## src/rtl/id_operand_stage_if.sv

```systemverilog
// Bundle between decode/GRF read, the operand stage and EX.
// The master modport drives the ID-side inputs. The slave modport is the operand stage.
interface id_operand_stage_if #(
  parameter int DATA_W  = 32,
  parameter int ADDR_W  = 5,
  parameter int NUM_FWD = 2,
  parameter int INSTR_W = 8,
  parameter int T_W     = 2,
  parameter int CNT_W   = 16
) ();
  logic                      stall;
  logic                      clr;
  logic                      valid_in;
  logic [INSTR_W-1:0]        instr_in;
  logic [DATA_W-1:0]         pc_in;
  logic [ADDR_W-1:0]         rs_addr;
  logic [ADDR_W-1:0]         rt_addr;
  logic [DATA_W-1:0]         grf_rd1;
  logic [DATA_W-1:0]         grf_rd2;
  logic [NUM_FWD*ADDR_W-1:0] fwd_addr;
  logic [NUM_FWD*DATA_W-1:0] fwd_data;
  logic [NUM_FWD-1:0]        fwd_ok;
  logic [T_W-1:0]            tnew_in;
  logic [ADDR_W-1:0]         wr_addr_in;
  logic [DATA_W-1:0]         wr_data_in;

  logic [DATA_W-1:0]         rs_use;
  logic [DATA_W-1:0]         rt_use;
  logic                      stall_id;
  logic                      valid_ex;
  logic [INSTR_W-1:0]        instr_ex;
  logic [DATA_W-1:0]         pc_ex;
  logic [DATA_W-1:0]         rs_data_ex;
  logic [DATA_W-1:0]         rt_data_ex;
  logic [ADDR_W-1:0]         rs_addr_ex;
  logic [ADDR_W-1:0]         rt_addr_ex;
  logic [ADDR_W-1:0]         wr_addr_ex;
  logic [DATA_W-1:0]         wr_data_ex;
  logic [T_W-1:0]            tnew_ex;
  logic [CNT_W-1:0]          stall_cnt;
  logic [CNT_W-1:0]          bubble_cnt;

  modport master (
    output stall, clr, valid_in, instr_in, pc_in, rs_addr, rt_addr, grf_rd1, grf_rd2,
           fwd_addr, fwd_data, fwd_ok, tnew_in, wr_addr_in, wr_data_in,
    input  rs_use, rt_use, stall_id, valid_ex, instr_ex, pc_ex, rs_data_ex, rt_data_ex,
           rs_addr_ex, rt_addr_ex, wr_addr_ex, wr_data_ex, tnew_ex, stall_cnt, bubble_cnt
  );

  modport slave (
    input  stall, clr, valid_in, instr_in, pc_in, rs_addr, rt_addr, grf_rd1, grf_rd2,
           fwd_addr, fwd_data, fwd_ok, tnew_in, wr_addr_in, wr_data_in,
    output rs_use, rt_use, stall_id, valid_ex, instr_ex, pc_ex, rs_data_ex, rt_data_ex,
           rs_addr_ex, rt_addr_ex, wr_addr_ex, wr_data_ex, tnew_ex, stall_cnt, bubble_cnt
  );
endinterface

```

## src/rtl/id_operand_stage.sv

```systemverilog
// Decode-stage operand resolution with prioritised forwarding, plus the ID/EX pipeline register.
// It also keeps saturating stall and forwarding-bubble counters.
module id_operand_stage #(
  parameter int DATA_W  = 32,
  parameter int ADDR_W  = 5,
  parameter int NUM_FWD = 2,
  parameter int INSTR_W = 8,
  parameter int T_W     = 2,
  parameter int CNT_W   = 16
) (
  input  logic            clk,
  input  logic            reset,
  id_operand_stage_if.slave bus
);

  typedef struct packed {
    logic               valid;
    logic [INSTR_W-1:0] instr;
    logic [DATA_W-1:0]  pc;
    logic [DATA_W-1:0]  rs_data;
    logic [DATA_W-1:0]  rt_data;
    logic [ADDR_W-1:0]  rs_addr;
    logic [ADDR_W-1:0]  rt_addr;
    logic [ADDR_W-1:0]  wr_addr;
    logic [DATA_W-1:0]  wr_data;
    logic [T_W-1:0]     tnew;
  } idex_t;

  idex_t             idex_q, idex_d;
  logic [CNT_W-1:0]  stall_cnt_q, stall_cnt_d;
  logic [CNT_W-1:0]  bubble_cnt_q, bubble_cnt_d;
  logic [DATA_W-1:0] rs_val_s, rt_val_s;
  logic              rs_rdy_s, rt_rdy_s;
  logic              fwd_wait_s, stall_id_s;

  // Returns {ready, data}. The first matching source wins even when it is not ready.
  // Register 0 is hard-wired to zero and is always ready.
  function automatic logic [DATA_W:0] resolve(
    input logic [ADDR_W-1:0]         addr,
    input logic [DATA_W-1:0]         grf,
    input logic [NUM_FWD*ADDR_W-1:0] faddr,
    input logic [NUM_FWD*DATA_W-1:0] fdata,
    input logic [NUM_FWD-1:0]        fok
  );
    logic [DATA_W:0] res;
    logic            hit;
    res = {1'b1, grf};
    hit = 1'b0;
    for (int i = 0; i < NUM_FWD; i++) begin
      if (!hit && (faddr[i*ADDR_W +: ADDR_W] == addr)) begin
        hit = 1'b1;
        res = {fok[i], fdata[i*DATA_W +: DATA_W]};
      end
    end
    if (addr == '0) begin
      res = {1'b1, {DATA_W{1'b0}}};
    end
    return res;
  endfunction

  // Operand resolution and stall request.
  always_comb begin
    {rs_rdy_s, rs_val_s} = resolve(bus.rs_addr, bus.grf_rd1, bus.fwd_addr, bus.fwd_data, bus.fwd_ok);
    {rt_rdy_s, rt_val_s} = resolve(bus.rt_addr, bus.grf_rd2, bus.fwd_addr, bus.fwd_data, bus.fwd_ok);
    fwd_wait_s = bus.valid_in & ~(rs_rdy_s & rt_rdy_s);
    stall_id_s = bus.stall | fwd_wait_s;
  end

  // ID/EX next state: flush > hold > bubble > load.
  always_comb begin
    idex_d = '0;
    if (bus.clr) begin
      idex_d = '0;
    end else if (bus.stall) begin
      idex_d = idex_q;
    end else if (fwd_wait_s || !bus.valid_in) begin
      idex_d = '0;
    end else begin
      idex_d.valid   = 1'b1;
      idex_d.instr   = bus.instr_in;
      idex_d.pc      = bus.pc_in;
      idex_d.rs_data = rs_val_s;
      idex_d.rt_data = rt_val_s;
      idex_d.rs_addr = bus.rs_addr;
      idex_d.rt_addr = bus.rt_addr;
      idex_d.wr_addr = bus.wr_addr_in;
      idex_d.wr_data = bus.wr_data_in;
      idex_d.tnew    = (bus.tnew_in == '0) ? '0 : bus.tnew_in - {{(T_W-1){1'b0}}, 1'b1};
    end
  end

  // Saturating performance counters. A flush does not touch them.
  always_comb begin
    stall_cnt_d  = stall_cnt_q;
    bubble_cnt_d = bubble_cnt_q;
    if (stall_id_s && bus.valid_in && (stall_cnt_q != '1)) begin
      stall_cnt_d = stall_cnt_q + {{(CNT_W-1){1'b0}}, 1'b1};
    end else begin
      stall_cnt_d = stall_cnt_q;
    end
    if (fwd_wait_s && !bus.stall && !bus.clr && (bubble_cnt_q != '1)) begin
      bubble_cnt_d = bubble_cnt_q + {{(CNT_W-1){1'b0}}, 1'b1};
    end else begin
      bubble_cnt_d = bubble_cnt_q;
    end
  end

  // State registers.
  always_ff @(posedge clk) begin
    if (reset) begin
      idex_q       <= '0;
      stall_cnt_q  <= '0;
      bubble_cnt_q <= '0;
    end else begin
      idex_q       <= idex_d;
      stall_cnt_q  <= stall_cnt_d;
      bubble_cnt_q <= bubble_cnt_d;
    end
  end

  assign bus.rs_use     = rs_val_s;
  assign bus.rt_use     = rt_val_s;
  assign bus.stall_id   = stall_id_s;
  assign bus.valid_ex   = idex_q.valid;
  assign bus.instr_ex   = idex_q.instr;
  assign bus.pc_ex      = idex_q.pc;
  assign bus.rs_data_ex = idex_q.rs_data;
  assign bus.rt_data_ex = idex_q.rt_data;
  assign bus.rs_addr_ex = idex_q.rs_addr;
  assign bus.rt_addr_ex = idex_q.rt_addr;
  assign bus.wr_addr_ex = idex_q.wr_addr;
  assign bus.wr_data_ex = idex_q.wr_data;
  assign bus.tnew_ex    = idex_q.tnew;
  assign bus.stall_cnt  = stall_cnt_q;
  assign bus.bubble_cnt = bubble_cnt_q;

endmodule

```

## src/flat_wrapper.sv

```systemverilog
// flat-port wrapper written by rule: the top's interface ports become plain ports
module id_operand_stage_flat 
#(
  parameter int DATA_W  = 32,
  parameter int ADDR_W  = 5,
  parameter int NUM_FWD = 2,
  parameter int INSTR_W = 8,
  parameter int T_W     = 2,
  parameter int CNT_W   = 16
)
  (clk, reset, bus_stall, bus_clr, bus_valid_in, bus_instr_in, bus_pc_in, bus_rs_addr, bus_rt_addr, bus_grf_rd1, bus_grf_rd2, bus_fwd_addr, bus_fwd_data, bus_fwd_ok, bus_tnew_in, bus_wr_addr_in, bus_wr_data_in, bus_rs_use, bus_rt_use, bus_stall_id, bus_valid_ex, bus_instr_ex, bus_pc_ex, bus_rs_data_ex, bus_rt_data_ex, bus_rs_addr_ex, bus_rt_addr_ex, bus_wr_addr_ex, bus_wr_data_ex, bus_tnew_ex, bus_stall_cnt, bus_bubble_cnt);
  id_operand_stage_if #(.DATA_W(DATA_W), .ADDR_W(ADDR_W), .NUM_FWD(NUM_FWD), .INSTR_W(INSTR_W), .T_W(T_W), .CNT_W(CNT_W)) bus_i ();
  input  logic clk;
  input  logic reset;
  input wire logic [$bits(bus_i.stall)-1:0] bus_stall;
  input wire logic [$bits(bus_i.clr)-1:0] bus_clr;
  input wire logic [$bits(bus_i.valid_in)-1:0] bus_valid_in;
  input wire logic [$bits(bus_i.instr_in)-1:0] bus_instr_in;
  input wire logic [$bits(bus_i.pc_in)-1:0] bus_pc_in;
  input wire logic [$bits(bus_i.rs_addr)-1:0] bus_rs_addr;
  input wire logic [$bits(bus_i.rt_addr)-1:0] bus_rt_addr;
  input wire logic [$bits(bus_i.grf_rd1)-1:0] bus_grf_rd1;
  input wire logic [$bits(bus_i.grf_rd2)-1:0] bus_grf_rd2;
  input wire logic [$bits(bus_i.fwd_addr)-1:0] bus_fwd_addr;
  input wire logic [$bits(bus_i.fwd_data)-1:0] bus_fwd_data;
  input wire logic [$bits(bus_i.fwd_ok)-1:0] bus_fwd_ok;
  input wire logic [$bits(bus_i.tnew_in)-1:0] bus_tnew_in;
  input wire logic [$bits(bus_i.wr_addr_in)-1:0] bus_wr_addr_in;
  input wire logic [$bits(bus_i.wr_data_in)-1:0] bus_wr_data_in;
  output wire logic [$bits(bus_i.rs_use)-1:0] bus_rs_use;
  output wire logic [$bits(bus_i.rt_use)-1:0] bus_rt_use;
  output wire logic [$bits(bus_i.stall_id)-1:0] bus_stall_id;
  output wire logic [$bits(bus_i.valid_ex)-1:0] bus_valid_ex;
  output wire logic [$bits(bus_i.instr_ex)-1:0] bus_instr_ex;
  output wire logic [$bits(bus_i.pc_ex)-1:0] bus_pc_ex;
  output wire logic [$bits(bus_i.rs_data_ex)-1:0] bus_rs_data_ex;
  output wire logic [$bits(bus_i.rt_data_ex)-1:0] bus_rt_data_ex;
  output wire logic [$bits(bus_i.rs_addr_ex)-1:0] bus_rs_addr_ex;
  output wire logic [$bits(bus_i.rt_addr_ex)-1:0] bus_rt_addr_ex;
  output wire logic [$bits(bus_i.wr_addr_ex)-1:0] bus_wr_addr_ex;
  output wire logic [$bits(bus_i.wr_data_ex)-1:0] bus_wr_data_ex;
  output wire logic [$bits(bus_i.tnew_ex)-1:0] bus_tnew_ex;
  output wire logic [$bits(bus_i.stall_cnt)-1:0] bus_stall_cnt;
  output wire logic [$bits(bus_i.bubble_cnt)-1:0] bus_bubble_cnt;
  assign bus_i.stall = bus_stall;
  assign bus_i.clr = bus_clr;
  assign bus_i.valid_in = bus_valid_in;
  assign bus_i.instr_in = bus_instr_in;
  assign bus_i.pc_in = bus_pc_in;
  assign bus_i.rs_addr = bus_rs_addr;
  assign bus_i.rt_addr = bus_rt_addr;
  assign bus_i.grf_rd1 = bus_grf_rd1;
  assign bus_i.grf_rd2 = bus_grf_rd2;
  assign bus_i.fwd_addr = bus_fwd_addr;
  assign bus_i.fwd_data = bus_fwd_data;
  assign bus_i.fwd_ok = bus_fwd_ok;
  assign bus_i.tnew_in = bus_tnew_in;
  assign bus_i.wr_addr_in = bus_wr_addr_in;
  assign bus_i.wr_data_in = bus_wr_data_in;
  assign bus_rs_use = bus_i.rs_use;
  assign bus_rt_use = bus_i.rt_use;
  assign bus_stall_id = bus_i.stall_id;
  assign bus_valid_ex = bus_i.valid_ex;
  assign bus_instr_ex = bus_i.instr_ex;
  assign bus_pc_ex = bus_i.pc_ex;
  assign bus_rs_data_ex = bus_i.rs_data_ex;
  assign bus_rt_data_ex = bus_i.rt_data_ex;
  assign bus_rs_addr_ex = bus_i.rs_addr_ex;
  assign bus_rt_addr_ex = bus_i.rt_addr_ex;
  assign bus_wr_addr_ex = bus_i.wr_addr_ex;
  assign bus_wr_data_ex = bus_i.wr_data_ex;
  assign bus_tnew_ex = bus_i.tnew_ex;
  assign bus_stall_cnt = bus_i.stall_cnt;
  assign bus_bubble_cnt = bus_i.bubble_cnt;
  id_operand_stage #(.DATA_W(DATA_W), .ADDR_W(ADDR_W), .NUM_FWD(NUM_FWD), .INSTR_W(INSTR_W), .T_W(T_W), .CNT_W(CNT_W)) u_core (.clk(clk), .reset(reset), .bus(bus_i));
endmodule
```

## config.mk

```make
export PLATFORM = asap7
export DESIGN_NAME = id_operand_stage_flat
export DESIGN_NICKNAME = d
export VERILOG_FILES = /design/src/rtl/id_operand_stage_if.sv /design/src/rtl/id_operand_stage.sv /design/src/flat_wrapper.sv
export SDC_FILE = /design/constraint.sdc
export NUM_CORES = 1
export LEC_CHECK = 0
export BUFFER_PORTS_ARGS = -buffer_cell BUFx2_ASAP7_75t_R
export CAP_MARGIN = 10
export CORE_ASPECT_RATIO = 0.75
export CORE_MARGIN = 1.5
export CORE_UTILIZATION = 30
export CORNER = BC
export DETAILED_ROUTE_END_ITERATION = 6
export MAX_ROUTING_LAYER = M5
export PLACE_DENSITY = 0.64
export SETUP_SLACK_MARGIN = 2.0
export SKIP_CTS_REPAIR_TIMING = 1
export SYNTH_ARGS = -nofsm -noshare
export SYNTH_HDL_FRONTEND = slang
export SYNTH_SLANG_ARGS = --single-unit
```

## constraint.sdc

```tcl
# times in ps, capacitances in fF
create_clock -name clk -period 530 [get_ports clk]
set_clock_uncertainty 5 [all_clocks]
set_input_delay 106 -clock clk [delete_from_list [all_inputs] [get_ports clk]]
set_output_delay 106 -clock clk [all_outputs]
set_load 1 [all_outputs]
```

## asap7_excerpts/config.mk

```make
# From asap7/config.mk (excerpt)
# The design's config.mk overrides what is set with ?=.
export DONT_USE_CELLS          = *x1p*_ASAP7* *xp*_ASAP7*
export DONT_USE_CELLS          += SDF* ICG*
export IO_PLACER_H             ?= M4
export IO_PLACER_V             ?= M5
export PLACE_DENSITY ?= 0.60
export MIN_ROUTING_LAYER       ?= M2
export MIN_CLK_ROUTING_LAYER   ?= M4
export MAX_ROUTING_LAYER       ?= M7
```

## asap7_excerpts/tech.lef

```lef
# From asap7/lef/asap7_tech_1x_201209.lef (excerpt)
LAYER M2
  TYPE ROUTING ;
  DIRECTION HORIZONTAL ;
  WIDTH 0.018 ;
  PITCH 0.045 0.036 ;
END M2
LAYER M3
  TYPE ROUTING ;
  DIRECTION VERTICAL ;
  PITCH 0.036 ;
  WIDTH 0.018 ;
END M3
LAYER M4
  TYPE ROUTING ;
  DIRECTION HORIZONTAL ;
  PITCH 0.048 ;
  WIDTH 0.024 ;
END M4
LAYER M5
  TYPE ROUTING ;
  DIRECTION VERTICAL ;
  PITCH 0.048 ;
  WIDTH 0.024 ;
END M5
LAYER M6
  TYPE ROUTING ;
  DIRECTION HORIZONTAL ;
  PITCH 0.064 ;
  WIDTH 0.032 ;
END M6
LAYER M7
  TYPE ROUTING ;
  DIRECTION VERTICAL ;
  PITCH 0.064 ;
  WIDTH 0.032 ;
  TYPE ROUTING ;
  DIRECTION VERTICAL ;
END M7
# From asap7/lef/asap7sc7p5t_28_R_1x_220121a.lef (excerpt)
SITE asap7sc7p5t
  CLASS CORE ;
  SIZE 0.054 BY 0.270 ;
END asap7sc7p5t
```

## asap7_excerpts/setRC.tcl

```tcl
# From asap7/setRC.tcl (excerpt)
# Resistance in kohm and capacitance in fF, per um of wire. Final timing uses extracted values instead.
set_layer_rc -layer M2 -resistance 4.62311E-02 -capacitance 1.84542E-01
set_layer_rc -layer M3 -resistance 3.63251E-02 -capacitance 1.53955E-01
set_layer_rc -layer M4 -resistance 2.03083E-02 -capacitance 1.89434E-01
set_layer_rc -layer M5 -resistance 1.93005E-02 -capacitance 1.71593E-01
set_layer_rc -layer M6 -resistance 1.18619E-02 -capacitance 1.76146E-01
set_layer_rc -layer M7 -resistance 1.25311E-02 -capacitance 1.47030E-01
set_wire_rc -signal -resistance 3.23151E-02 -capacitance 1.73323E-01
set_wire_rc -clock -resistance 5.13971E-02 -capacitance 1.44549E-01
```

## asap7_excerpts/cells.lib

```liberty
/* Parts of the Liberty data used for synthesis and timing (excerpt, values as in the source).
   Cells: for some kinds of gate, the type with the most instances after synthesis (run 1). Some
   cells of the worst setup path after synthesis (run 1) are included. Some of that path's arcs have
   their delay table, with only the index points near the path's slews and loads. Where several
   tables fit an arc's edges, the slowest sets its delay; tables that set no delay on this path are
   left out. Further tables are examples, with their first few index points only. All files have the
   units and conditions of the first. Other cells, attributes and tables are omitted. */
/* asap7/lib/NLDM/asap7sc7p5t_INVBUF_RVT_FF_nldm_220122.lib.gz */
library (asap7sc7p5t_INVBUF_RVT_FF_nldm_211120) {
  delay_model : table_lookup;
  capacitive_load_unit (1,ff);
  leakage_power_unit : "1pW";
  time_unit : "1ps";
  voltage_unit : "1V";
  nom_temperature : 0;
  nom_voltage : 0.77;
  operating_conditions (PVT_0P77V_0C) {
    process : 1;
    temperature : 0;
    voltage : 0.77;
  }
  lu_table_template (delay_template_7x7_x1) {
    variable_1 : input_net_transition;
    variable_2 : total_output_net_capacitance;
  }
  cell (BUFx2_ASAP7_75t_R) {
    area : 0.0729;
    leakage_power () {
      value : 86.9786;
    }
    pin (Y) {
      direction : output;
      function : "A";
      timing () {
        related_pin : "A";
        timing_sense : positive_unate;
        timing_type : combinational;
        cell_rise (delay_template_7x7_x1) {
          index_1 ("10, 20, 40, 80");
          index_2 ("2.88, 5.76, 11.52");
          values ( \
            "16.6819, 20.7855, 28.5441", \
            "19.4002, 23.4934, 31.2509", \
            "23.184, 27.2907, 35.1222", \
            "28.1015, 32.3042, 40.0777" \
          );
        }
      }
    }
    pin (A) {
      direction : input;
      capacitance : 0.577042;
      rise_capacitance : 0.577042;
      fall_capacitance : 0.576706;
    }
  }
  cell (BUFx3_ASAP7_75t_R) {
    area : 0.08748;
    pin (Y) {
      direction : output;
      function : "A";
      timing () {
        related_pin : "A";
        timing_sense : positive_unate;
        timing_type : combinational;
        cell_fall (delay_template_7x7_x1) {
          index_1 ("5, 10, 20");
          index_2 ("5.76, 11.52");
          values ( \
            "16.5021, 21.2998", \
            "18.1104, 22.91", \
            "21.196, 26.0084" \
          );
        }
      }
    }
    pin (A) {
      direction : input;
      capacitance : 0.693513;
      rise_capacitance : 0.693366;
      fall_capacitance : 0.693513;
    }
  }
  cell (INVx1_ASAP7_75t_R) {
    area : 0.04374;
    leakage_power () {
      value : 32.6162;
    }
    pin (Y) {
      direction : output;
      function : "!A";
    }
    pin (A) {
      direction : input;
      capacitance : 0.683716;
      rise_capacitance : 0.683678;
      fall_capacitance : 0.683716;
    }
  }
}
/* asap7/lib/NLDM/asap7sc7p5t_OA_RVT_FF_nldm_211120.lib.gz */
library (asap7sc7p5t_OA_RVT_FF_nldm_211120) {
  lu_table_template (delay_template_7x7_x1) {
    variable_1 : input_net_transition;
    variable_2 : total_output_net_capacitance;
  }
  power_lut_template (power_template_7x7_x1) {
    variable_1 : input_transition_time;
    variable_2 : total_output_net_capacitance;
  }
  cell (OA21x2_ASAP7_75t_R) {
    area : 0.10206;
    leakage_power () {
      value : 118.393;
    }
    pin (Y) {
      direction : output;
      function : "(A1 * B) + (A2 * B)";
      timing () {
        related_pin : "A2";
        timing_sense : positive_unate;
        timing_type : combinational;
        cell_rise (delay_template_7x7_x1) {
          index_1 ("20, 40");
          index_2 ("1.44, 2.88");
          values ( \
            "19.3188, 21.8512", \
            "23.0486, 25.6471" \
          );
        }
      }
      internal_power () {
        related_pin : "B";
        when : "(!A1 * A2)";
        rise_power (power_template_7x7_x1) {
          index_1 ("5, 10");
          index_2 ("1.44, 2.88");
          values ( \
            "0.2211, 0.231332", \
            "0.215092, 0.224645" \
          );
        }
      }
    }
    pin (A1) {
      direction : input;
      capacitance : 0.618357;
      rise_capacitance : 0.61012;
      fall_capacitance : 0.618357;
    }
    pin (A2) {
      direction : input;
      capacitance : 0.64849;
      rise_capacitance : 0.64849;
      fall_capacitance : 0.648421;
    }
    pin (B) {
      direction : input;
      capacitance : 0.636321;
      rise_capacitance : 0.636321;
      fall_capacitance : 0.629252;
    }
  }
}
/* asap7/lib/NLDM/asap7sc7p5t_SIMPLE_RVT_FF_nldm_211120.lib.gz */
library (asap7sc7p5t_SIMPLE_RVT_FF_nldm_250407) {
  lu_table_template (delay_template_7x7) {
    variable_1 : input_net_transition;
    variable_2 : total_output_net_capacitance;
  }
  cell (AND2x2_ASAP7_75t_R) {
    area : 0.08748;
    cell_leakage_power : 91.3895;
    leakage_power () {
      value : 91.3895;
    }
    pin (Y) {
      direction : output;
      function : "(A * B)";
    }
    pin (A) {
      direction : input;
      capacitance : 0.565527;
      rise_capacitance : 0.565527;
      fall_capacitance : 0.554236;
    }
    pin (B) {
      direction : input;
      capacitance : 0.577011;
      rise_capacitance : 0.576139;
      fall_capacitance : 0.577011;
    }
  }
  cell (NAND3x1_ASAP7_75t_R) {
    area : 0.16038;
    pin (Y) {
      direction : output;
      function : "(!A) + (!B) + (!C)";
      timing () {
        related_pin : "A";
        timing_sense : negative_unate;
        timing_type : combinational;
        cell_rise (delay_template_7x7) {
          index_1 ("10, 20");
          index_2 ("2.88, 5.76");
          values ( \
            "14.9172, 22.7867", \
            "18.2093, 26.0992" \
          );
        }
      }
    }
    pin (A) {
      direction : input;
      capacitance : 1.42068;
      rise_capacitance : 1.41627;
      fall_capacitance : 1.42068;
    }
    pin (B) {
      direction : input;
      capacitance : 1.38196;
      rise_capacitance : 1.38196;
      fall_capacitance : 1.33708;
    }
    pin (C) {
      direction : input;
      capacitance : 1.33341;
      rise_capacitance : 1.33341;
      fall_capacitance : 1.28371;
    }
  }
  cell (OR5x1_ASAP7_75t_R) {
    area : 0.11664;
    pin (Y) {
      direction : output;
      function : "(A) + (B) + (C) + (D) + (E)";
      timing () {
        related_pin : "E";
        timing_sense : positive_unate;
        timing_type : combinational;
        cell_fall (delay_template_7x7) {
          index_1 ("5, 10");
          index_2 ("0.72, 1.44");
          values ( \
            "31.5083, 34.6834", \
            "32.3439, 35.5111" \
          );
        }
      }
    }
    pin (A) {
      direction : input;
      capacitance : 0.56734;
      rise_capacitance : 0.56734;
      fall_capacitance : 0.565436;
    }
    pin (B) {
      direction : input;
      capacitance : 0.522478;
      rise_capacitance : 0.511084;
      fall_capacitance : 0.522478;
    }
    pin (C) {
      direction : input;
      capacitance : 0.520474;
      rise_capacitance : 0.508527;
      fall_capacitance : 0.520474;
    }
    pin (D) {
      direction : input;
      capacitance : 0.52088;
      rise_capacitance : 0.508005;
      fall_capacitance : 0.52088;
    }
    pin (E) {
      direction : input;
      capacitance : 0.561649;
      rise_capacitance : 0.547954;
      fall_capacitance : 0.561649;
    }
  }
  cell (XOR2x2_ASAP7_75t_R) {
    area : 0.16038;
    pin (Y) {
      direction : output;
      function : "(A * !B) + (!A * B)";
      timing () {
        related_pin : "B";
        timing_sense : negative_unate;
        timing_type : combinational;
        when : "A";
        cell_fall (delay_template_7x7) {
          index_1 ("5, 10, 20");
          index_2 ("1.44, 2.88, 5.76");
          values ( \
            "19.3111, 21.4655, 25.1943", \
            "20.2357, 22.3915, 26.12", \
            "21.753, 23.9146, 27.6383" \
          );
        }
      }
    }
    pin (A) {
      direction : input;
      capacitance : 0.995826;
      rise_capacitance : 0.918719;
      fall_capacitance : 0.995826;
    }
    pin (B) {
      direction : input;
      capacitance : 1.08174;
      rise_capacitance : 1.08174;
      fall_capacitance : 1.0752;
    }
  }
}
/* asap7/lib/NLDM/asap7sc7p5t_SEQ_RVT_FF_nldm_220123.lib */
library (asap7sc7p5t_SEQ_RVT_FF_nldm_220123) {
  power_lut_template (passive_power_template_7x1) {
    variable_1 : input_transition_time;
  }
  cell (DFFHQNx1_ASAP7_75t_R) {
    area : 0.2916;
    leakage_power () {
      value : 150.698;
    }
    pin (QN) {
      direction : output;
      function : "IQN";
    }
    pin (CLK) {
      direction : input;
      capacitance : 0.52201;
      rise_capacitance : 0.517449;
      fall_capacitance : 0.52201;
      internal_power () {
        when : "(!D * !QN)";
        fall_power (passive_power_template_7x1) {
          index_1 ("5, 10, 20");
          values ( \
            "0.729938, 0.724046, 0.718802" \
          );
        }
      }
    }
    pin (D) {
      direction : input;
      capacitance : 0.62135;
      rise_capacitance : 0.62135;
      fall_capacitance : 0.619256;
    }
    ff (IQN,IQNN) {
      clocked_on : "CLK";
      next_state : "!D";
    }
  }
}
```

# Word-level counts from Yosys, hierarchy flattened
# Cells that the tools add are included.
# classes
addsub,3
eq_ne,6
muxes,10
n_bitwise,4
reduce_logical,17
# ops
operator,count
33-bit two-way mux,6
154-bit two-way mux,1
16-bit by 1-bit adder with 16-bit output (second input constant),2
16-bit inequality test (second input constant),2
5-bit == test,4
5-bit zero test,2
1-bit logical AND,7
1-bit zero test,5
1-bit bitwise AND,2
2-bit zero test,1
1-bit two-way mux,2
2-bit two-way mux,1
2-bit OR reduction,1
2-bit by 1-bit subtractor with 2-bit output (second input constant),1
1-bit logical OR,1
1-bit NOT,1
1-bit bitwise OR,1
# totals
ff_bits,186
wordCells,52
output_inout_bits,251

# Longest topological paths before layout
# Gate-level depths: netlist (run 1).
# logic_depth
ltp_word,12
mapped_depth,11
mapped_depth_nobuf,7

# Worst setup path after synthesis (run 1)
# OpenSTA, ideal clock, no wires.
# synth_path
kind,input-to-output
from,in bus_rt_addr[3]
to,out bus_rt_use[10]
path_buffers,3
t_arrival_ps,271.3
required_time_ps,419.0
cell_stages,7
setup_slack_ps,147.7
cell_sequence,XOR2x2 OR5x1 BUFx3 NAND3x1 BUFx2 BUFx2 OA21x2
# synth_between
elab_chain_cells,6
elab_cells_between_ends,9
cone_classes,eq/ne (2); mux (4); reduce/logical (3)
# synth_lines
element,line_no,text
from (decl),flat_wrapper.sv:21,input wire logic [$bits(bus_i.rt_addr)-1:0] bus_rt_addr;
5-bit == test,id_operand_stage.sv:50,if (!hit && (faddr[i*ADDR_W +: ADDR_W] == addr)) begin
1-bit two-way mux,id_operand_stage.sv:50,
1-bit zero test,id_operand_stage.sv:50,
1-bit logical AND,id_operand_stage.sv:50,
33-bit two-way mux,id_operand_stage.sv:50,
33-bit two-way mux (*),id_operand_stage.sv:55,if (addr == '0) begin
to (decl),flat_wrapper.sv:31,output wire logic [$bits(bus_i.rt_use)-1:0] bus_rt_use;
# Every way passes the cells marked *; elsewhere a longest branch is shown, timed or not.

# Worst setup path after layout (run 1)
# layout_path
from,in bus_rt_addr[3]
to,out bus_rt_use[8]
# The elaborated chain is that of the path after synthesis.

# Use of the excerpt's cells after synthesis (run 1)
# synth_cells_by_type
cell,count,area_um2
OA21x2,200,20.412
INVx1,195,8.529
DFFHQNx1,186,54.238
BUFx2,96,6.998
AND2x2,94,8.223
OR5x1,11,1.283
XOR2x2,10,1.604
NAND3x1,3,0.481
BUFx3,3,0.262
types not in the excerpt (21),352,42.020
total,1150,144.050

# Slew, load and delay along the worst setup path after synthesis (run 1)
# OpenSTA, ideal clock, no wires.
# synth_launch
kind,input-to-output
input_arrival_ps,106.0
# synth_arcs
cell,arc,edge_in_out,input_transition_ps,fanout,load_cap_fF,cell_delay_ps
XOR2x2,B->Y,rise->fall,0.0,1,0.56,17.1
OR5x1,E->Y,fall->fall,6.4,1,0.69,31.6
BUFx3,A->Y,fall->fall,11.2,10,7.85,20.2
NAND3x1,A->Y,fall->rise,16.1,10,5.72,24.7
BUFx2,A->Y,rise->rise,44.2,10,5.88,28.0
BUFx2,A->Y,rise->rise,21.1,10,6.48,24.7
OA21x2,A2->Y,rise->rise,22.3,1,1.00,19.0
# synth_path_end
t_arrival_ps,271.3
required_time_ps,419.0
setup_slack_ps,147.7

==> results_dict.tcl, run 1 <==
set metrics [dict create \
    cp-end-kind "primary output" \
    die_area_um2 622 \
    syn-num-nets 1384 \
    gr-total-overflow 0 \
    min_from "u_core.bus.bubble_cnt[15]" \
    cts-root-buf "BUFx8" \
    ant_nets 0 \
    drcViolationCount 0 \
    ir_worst_vdd_mv 2.87 \
    status "finished, final reports clean" \
    crit_type "in2out" \
    slew_headroom_pct 32.3 \
    grt_max_degree 83 \
    hold_violations 0 \
    nets 1802 \
    slowest_delay_ps 43 \
    gr-usage-all-layers_pct 12.2 \
    grt_pass1_wl_um 7250 \
    n_antenna_cell 0 \
    drt_iter0_markers 450 \
    finalSetupTns_ps 0 \
    wl_per_cell_um 2.89 \
    firstDrtPassIters 4 \
    p_leak_nw 123 \
    fin_crit_sh_pct 85.5 \
    cts_tree "done" \
    syn_inst 1150 \
    slowest_stage "OR5x1" \
    start_util_pct 30.6 \
    rows 69 \
    clk_pin_slew_ps 12 \
    synth.avg_cell_area_um2 0.125 \
    yosysSeqAreaShare_pct 37.7 \
    vias_per_cell 7.55 \
    cts_inserted_buffers 17 \
    setup_ws_ps 76.6 \
    gp_congestion 0.637 \
    rsz0062_at_grt "false" \
    min_path_type "reg2reg" \
    vias 13200 \
    worstPathRequired_ps 419 \
    cts_buffer_depth 2 \
    period_minus_slack_ps 453 \
    slew_violations 0 \
    fp.dieH_um 22.0 \
    dp_hpwl_um 3940 \
    die_x_um 28.3 \
    start_kind "input port" \
    fp.coreArea_um2 471 \
    synth_warnings 1 \
    crit_chain "BUFx2, XOR2x2, OR5x1, BUFx3, NAND2x1, BUFx3, OA21x2, OA21x2, BUFx2" \
    worstMarginPinSlew_ps 217 \
    ys_ff_latch 186 \
    power.density_nw_per_um2 7740 \
    maxCapViolCount 0 \
    final_area_um2 187 \
    h-tree-depth 4 \
    dp_slack_ps 79.5 \
    timing.rr.start "u_core.bus.bubble_cnt[1]" \
    grt_pass1_vias 12100 \
    worst_ep_arrival_time_ps 342 \
    area_growth_pct 29.8 \
    syn_area_um2 144 \
    cp-startpoint "bus_rt_addr[3]" \
    port_buffers 484 \
    finalSetupViolations 0 \
    worstSkewPairLatency_ps 64 \
    clock-sinks 186 \
    max_freq_mhz 2210 \
    ios 485 \
    drive_gt1_share_pct 63.3 \
    wl_um 5060 \
    ys_types 30 \
    crit_fanout 32 \
    dpl-instance-area_um2 177 \
]
## path summary, 6_finish.rpt
kind | endpoint | slack (ps) | cells past startpoint
max | bus_rt_use[8] | 77 | 9
min | u_core.bus.bubble_cnt[15] | 35 | 1
max reg2reg | u_core.bus.bubble_cnt[0] | 227 | 7
min reg2reg | u_core.bus.bubble_cnt[15] | 35 | 1
## metal layers
layer / part of all wire [%] / wire [µm] / up-vias / track usage, %
M6: 0 / 0 / 0 / -
M7: 0 / 0 / - / -
M2: 36 / 1810 / 6927 / 19.9
M4: 14 / 701 / 334 / 5.65
M5: 7.2 / 364 / 0 / 3.83
M3: 43 / 2180 / 1037 / 16.9
M1: - / - / 4942 / -
## cells in the final DEF, fill, tap and decap left out, drive strengths merged, types with 9 or more instances in the layout
master	n
XOR2	10
OR5	11
OA211	78
BUF	527
OR3	13
AND2	94
AO21	10
NOR2	9
OA21	200
DFFHQN	186
INV	200
XNOR2	13
OR4	10
AO32	153
AND3	13
OAI21	15
## sequential cells by signal (all words and copies together), names as in the netlist
signal / count
u_core.bus.rs_addr_ex: 5
u_core.bus.pc_ex: 32
u_core.bus.wr_addr_ex: 5
u_core.bus.stall_cnt: 16
u_core.bus.instr_ex: 8
u_core.bus.bubble_cnt: 16
u_core.bus.rt_addr_ex: 5
u_core.bus.wr_data_ex: 32
u_core.bus.rs_data_ex: 32
u_core.bus.rt_data_ex: 32
u_core.bus.tnew_ex: 2
u_core.bus.valid_ex: 1
## power by group
| part | leakage [nW] | total (W) | internal [W] | switching [W] |
|---|---|---|---|---|
| Sequential | 30.6 | 0.000548 | 0.000544 | 0.00000330 |
| Clock | 7.86 | 0.000647 | 0.000367 | 0.000280 |
| Combinational | 84.8 | 0.000252 | 0.000139 | 0.000113 |
## kinds of logic (layout without fill, tap and decap cells)
group | Yosys count | in the layout | share of synthesized area (%)
AO/OA/AOI/OAI | 467 | 467 | 36.3
flip-flops | 186 | 186 | 37.7
buffers and inverters | 304 | 735 | 12.5
AND/OR/NAND/NOR | 170 | 170 | 11.0
XOR/XNOR | 23 | 23 | 2.56
## synthesized netlist by cell type, drive strengths merged
master | count | area share [%]
AND2 | 94 | 5.7
AND3 | 13 | 0.79
AND4 | 4 | 0.28
AND5 | 1 | 0.081
AO21 | 10 | 0.61
AO221 | 1 | 0.10
AO32 | 153 | 13
AOI21 | 8 | 0.65
AOI211 | 2 | 0.24
BUF | 109 | 6.6
DFFHQN | 186 | 38
INV | 195 | 5.9
NAND2 | 8 | 0.49
NAND3 | 3 | 0.33
NOR2 | 9 | 0.59
NOR3 | 1 | 0.11
OA21 | 200 | 14
OA211 | 78 | 6.3
OAI21 | 15 | 1.2
OR2 | 3 | 0.18
OR3 | 13 | 0.79
OR4 | 10 | 0.71
OR5 | 11 | 0.89
XNOR2 | 13 | 1.4
XOR2 | 10 | 1.1
## cell type report
class / instances / area [µm²]
Clock inverter: 13 / 3.47
Clock buffer: 19 / 6.18
Timing Repair Buffer: 508 / 37.7
Sequential cell: 186 / 54.2
Tap cell: 173 / 5.04
Fill cell: 2355 / 284
Inverter: 195 / 8.53
Multi-Input combinational cell: 660 / 71.8
## metrics by stage
step	util, %	hold slack, ps	std cells	total power [W]
after floorplan	-	32.0	1150	0.000729
after global placement	37.7	33.6	1722	0.000817
after detailed placement	37.7	34.4	1722	0.000817
after CTS	39.7	34.6	1754	0.00146
after global routing	39.7	35.5	1754	0.00149
final	39.7	34.6	1754	0.00145
## critical path, delay by kind of cell
kind,cells,cell delay [ps]
xor gates and xnor gates,1,20
buffers and inverters,4,90
and+or+nand+nor,2,60
AOI/OAI and AO/OA,2,44
Note: power is estimated with default switching activity, not from simulation.
==> inputs of run 2 (changes only) <==
- ABC_AREA: default -> 1
- CORE_UTILIZATION: 30 -> 25
- PLACE_DENSITY: 0.64 -> 0.56
==> results_dict.tcl, run 2 <==
set metrics [dict create \
    grt_max_degree 66 \
    final_area_um2 229 \
    finalSetupTns_ps 0 \
    cts_buffer_depth 2 \
    wl_per_cell_um 2.88 \
    switching_share_pct 30.5 \
    crit_family "compound AO/OA/AOI/OAI gates" \
    synth_ff_type "DFFHQNx1" \
    worstSkewPairLatency_ps 67 \
    wl_um 6070 \
    syn-num-nets 1678 \
    multi_input_area_um2 108 \
    synth-xor-area-share_pct 3.96 \
    cts_inserted_buffers 17 \
    min_from "u_core.bus.stall_cnt[15]" \
    regArea_um2 54.2 \
    cts-root-buf "BUFx8" \
    port_buffers 484 \
    internal_power_w 0.00105 \
    finalSetupViolations 0 \
    dp_hpwl_um 4790 \
    p_leak_nw 141 \
    rsz0062_at_grt "false" \
    slowest_stage "AO21x1" \
    power.density_nw_per_um2 6590 \
    syn_inst 1444 \
    fp.coreArea_um2 723 \
    worstPathRequired_ps 419 \
    power_w 0.00151 \
    period_minus_slack_ps 492 \
    status "finished, final reports clean" \
    holdWs_ps 35.7 \
    area_growth_pct 25.7 \
    power_frac_seq_pct 36.4 \
    worst-r2r-cell-count 9 \
    wl_m2_um 2290 \
    start_kind "input port" \
    synth_warnings 1 \
    maxCapViolCount 0 \
    fp.dieH_um 26.4 \
    fillCellCount 3424 \
    drt_iter0_markers 216 \
    ys_types 29 \
    h-tree-depth 4 \
    min_path_type "reg2reg" \
    path_buf_inv 4 \
    crit_type "in2out" \
    ys_async_sr_fraction_pct 0 \
    hold_violations 0 \
    crit_fanout 64 \
    drcViolationCount 0 \
    yosysSeqAreaShare_pct 29.8 \
    final_cell_mix "BUFx2, INVx1, DFFHQNx1, AOI21x1, NAND2x1" \
    slew_headroom_pct 10.8 \
    layout_commonest_cell "BUFx2" \
    rows 86 \
    firstDrtPassIters 6 \
    nets 2112 \
    hold_end "u_core.bus.stall_cnt[15]" \
    ys_ff_latch 186 \
    reg2reg_slack_ps 223 \
    switchingPower_w 0.000460 \
    syn_area_um2 182 \
    die_area_um2 902 \
    fin_crit_sh_pct 92.9 \
    synthAdderAreaFrac_pct 0 \
    wl_m4_um 638 \
    yosysTopAreaCell "DFFHQNx1" \
    dpl-instance-area_um2 220 \
    path_common_cell "BUFx2" \
    slew_violations 0 \
    worst_ep_arrival_time_ps 381 \
    cp-end-kind "primary output" \
    synth_common_cells "INVx1, DFFHQNx1, AOI21x1" \
    cts_tree "done" \
    yosys-top-cells-area "DFFHQNx1, NAND3x1, AOI21x1" \
    grt_pass1_wl_um 8690 \
    gr-usage-all-layers_pct 10.4 \
    n_antenna_cell 0 \
    ios 485 \
    max_freq_mhz 2030 \
    synth_compound_area_share_pct 24.2 \
    worstMarginPinSlew_ps 286 \
    pwr-share-comb_pct 20.6 \
    start_util_pct 25.2 \
    synth.avg_cell_area_um2 0.126 \
    clkPwrFrac_pct 42.9 \
    gr-total-overflow 0 \
    crit_chain "BUFx2, XOR2x2, NOR2x1, NAND3x2, INVx2, BUFx6f, AO21x1, AOI221x1, BUFx2" \
    gp_congestion 0.609 \
    yosysTopAreaCellShare_pct 29.8 \
    synth-simple-area-share_pct 30.9 \
    timing.rr.start "u_core.bus.stall_cnt[0]" \
    synth_comb_area_leader "simple AND/OR/NAND/NOR gates" \
    vias 14500 \
    grt_pass1_vias 14000 \
    ant_nets 0 \
    min_delay_path_depth 1 \
    dr_wl_m3_um 2650 \
    ir_worst_vdd_mv 3.35 \
    die_x_um 34.2 \
    yosysMostFrequentCell "INVx1" \
    vias_per_cell 6.88 \
    crit_cells 9 \
    slowest_delay_ps 47 \
    rr_endpoint "u_core.bus.stall_cnt[8]" \
    clk_pin_slew_ps 14 \
    clock-sinks 186 \
    drive_gt1_share_pct 33.5 \
]
==> run 2: power groups by stage <==
stage	registers [W]	logic (W)	clock network, W
floorplan	0.000567	0.000200	0
global placement	0.000568	0.000311	0
detailed placement	0.000568	0.000313	0
CTS	0.000551	0.000314	0.000660
global route	0.000550	0.000326	0.000679
finish	0.000551	0.000312	0.000649
==> run 2: area by class of cell <==
cell class	count	share of cell area, %
tap	216	2.75
timing repair buffer	522	17.3
clock inverter	11	1.12
multi-input combinational	881	47.1
clock buffer	21	2.85
sequential	186	23.7
inverter	270	5.20
==> run 2: cells by family (layout without fill, tap and decap cells) <==
logic type / after synthesis / after routing
AO/OA/AOI/OAI: 347 / 347
buffers and inverters: 377 / 824
flip-flops: 186 / 186
XOR/XNOR: 45 / 45
AND/OR/NAND/NOR: 489 / 489
==> run 2: worst max path at each step <==
stage                          startpoint              to  slack, ps
after detailed placement   bus_rt_addr[4]  bus_rt_use[19]         73
after global placement     bus_rt_addr[4]  bus_rt_use[19]         76
after CTS                  bus_rt_addr[4]  bus_rt_use[19]         73
after global routing       bus_rt_addr[4]  bus_rt_use[26]         46
final                      bus_rt_addr[4]  bus_rt_use[29]         38
after floorplan           bus_fwd_addr[4]  bus_rs_use[24]        169
==> run 2: worst register-to-register path, stage by stage (launching register included) <==
cell and delay, ps:
DFFHQNx1 51, NOR2x2 15, AND3x4 24, AND4x2 33, NAND3x1 16, OAI21x1 40, AOI21x1 42, BUFx12 35
AND2x2 27, NOR2x2 7
==> run 2: layer usage <==
metal	part of all wire, %	GRT usage [%]
M7	0	-
M6	0	-
M5	8.1	3.87
M4	11	4.05
M3	44	14.6
M2	38	17.0
==> run 2: stage by stage <==
| step | instances | worst slack [ps] | util [%] |
|---|---|---|---|
| after floorplan | 1444 | 169 | - |
| after global placement | 2074 | 76.2 | 30.4 |
| after detailed placement | 2075 | 73.5 | 30.4 |
| after CTS | 2107 | 73.4 | 31.7 |
| after global routing | 2107 | 45.8 | 31.7 |
| final | 2107 | 37.8 | 31.7 |
==> inputs of run 3 (changes only) <==
- CORE_MARGIN: 1.5 -> default
- PLACE_DENSITY: 0.56 -> default
- PLACE_DENSITY_LB_ADDON: default -> 0.08
==> results_dict.tcl, run 3 (synthesized netlist as in run 2, its figures left out) <==
set metrics [dict create \
    wl_m4_um 559 \
    drive_gt1_share_pct 33.4 \
    vias_per_cell 6.68 \
    hold_violations 0 \
    period_minus_slack_ps 449 \
    cp-end-kind "primary output" \
    fp.coreArea_um2 722 \
    crit_type "in2out" \
    stdcell_count 2106 \
    rsz0062_at_grt "false" \
    fp.dieH_um 25.4 \
    finalSetupTns_ps 0 \
    wl_um 6030 \
    layout_commonest_cell "BUFx2" \
    cts-root-buf "BUFx8" \
    area_growth_pct 24.7 \
    worstMarginPinSlew_ps 269 \
    max_freq_mhz 2230 \
    fin_crit_sh_pct 84.8 \
    dp_slack_ps 87.0 \
    vias 14100 \
    min_delay_path_depth 1 \
    top_layer "M5" \
    wl_per_cell_um 2.86 \
    cts_buffer_depth 2 \
    wl_m2_um 2430 \
    ir_worst_vdd_mv 3.37 \
    grt_pass1_wl_um 8650 \
    slew_headroom_pct 16.1 \
    min_path_type "reg2reg" \
    fillCellCount 3612 \
    drcViolationCount 0 \
    reg2reg_slack_ps 224 \
    maxCapViolCount 0 \
    die_x_um 33.2 \
    holdWs_ps 34.3 \
    ios 485 \
    status "finished, final reports clean" \
    firstDrtPassIters 6 \
    worst-r2r-cell-count 9 \
    clock-sinks 186 \
    finalSetupViolations 0 \
    ant_nets 0 \
    final_cell_mix "BUFx2, INVx1, DFFHQNx1, AOI21x1, NAND2x1" \
    clk_pin_slew_ps 11 \
    rows 86 \
    start_kind "input port" \
    gr-total-overflow 0 \
    final_util_pct 31.5 \
    drt_iter0_markers 131 \
    port_buffers 484 \
    die_area_um2 842 \
    crit_fanout 20 \
    worstPathRequired_ps 419 \
    rr_endpoint "u_core.bus.stall_cnt[2]" \
    dr_wl_m3_um 2570 \
    h-tree-depth 4 \
    slew_violations 0 \
    n_antenna_cell 0 \
    gr-usage-all-layers_pct 11.1 \
    grt_max_degree 73 \
    dp_cells 2076 \
    setup_ws_ps 80.8 \
    nets 2113 \
    dp_hpwl_um 4730 \
    gp_congestion 0.609 \
    power.density_nw_per_um2 6440 \
    worstSkewPairLatency_ps 65 \
    cts_inserted_buffers 17 \
    cts_tree "done" \
    grt_pass1_vias 13700 \
    multi_input_area_um2 108 \
    start_util_pct 25.2 \
    timing.rr.start "u_core.bus.stall_cnt[0]" \
    hold_end "u_core.bus.stall_cnt[15]" \
    min_from "u_core.bus.stall_cnt[15]" \
    worst_ep_arrival_time_ps 338 \
    p_leak_nw 141 \
    regArea_um2 54.2 \
]
[run 3: worst max-delay path: stages]
cell and delay, ps:
BUFx2 18, XOR2x2 30, NOR2x1 12, NAND3x2 18
INVx2 30, BUFx3 39, AO21x1 25, AOI221x1 17
BUFx2 20
[run 3: through the flow]
stage          total power [W]  instance area, µm²
5_1_grt                0.00151                 227
3_5_place_dp          0.000879                 220
3_3_place_gp          0.000879                 220
2_1_floorplan         0.000767                 182
6_report               0.00146                 227
4_1_cts                0.00149                 227
[run 3: power by group]
part	leakage, nW	internal (W)	switching, W
Clock	7.06	0.000352	0.000253
Combinational	103	0.000124	0.000184
Sequential	30.6	0.000547	0.00000446
Total	141	0.00102	0.000441
[run 3: cell type report]
cell class	instances	share of cell area (%)
multi-input combinational	881	47.5
sequential	186	23.9
timing repair buffer	523	17.4
inverter	270	5.24
tap	216	2.77
clock buffer	22	2.76
clock inverter	8	0.411
[run 3: metal layers]
layer / vias to the layer above / global-route usage (%)
M1: 5500 / -
M2: 7500 / 18.4
M3: 717 / 15.3
M4: 352 / 4.43
M5: 0 / 4.15
M6: 0 / -
M7: - / -
[run 3: worst max-delay path by stage]
stage	to	depth (start not counted)	start
5_1_grt	bus_rt_use[15]	9	bus_rt_addr[3]
3_5_place_dp	bus_rt_use[17]	9	bus_rt_addr[3]
6_report	bus_rt_use[17]	9	bus_rt_addr[3]
2_1_floorplan	bus_rs_use[24]	8	bus_fwd_addr[4]
4_1_cts	bus_rt_use[17]	9	bus_rt_addr[3]
3_3_place_gp	bus_rt_use[17]	9	bus_rt_addr[3]
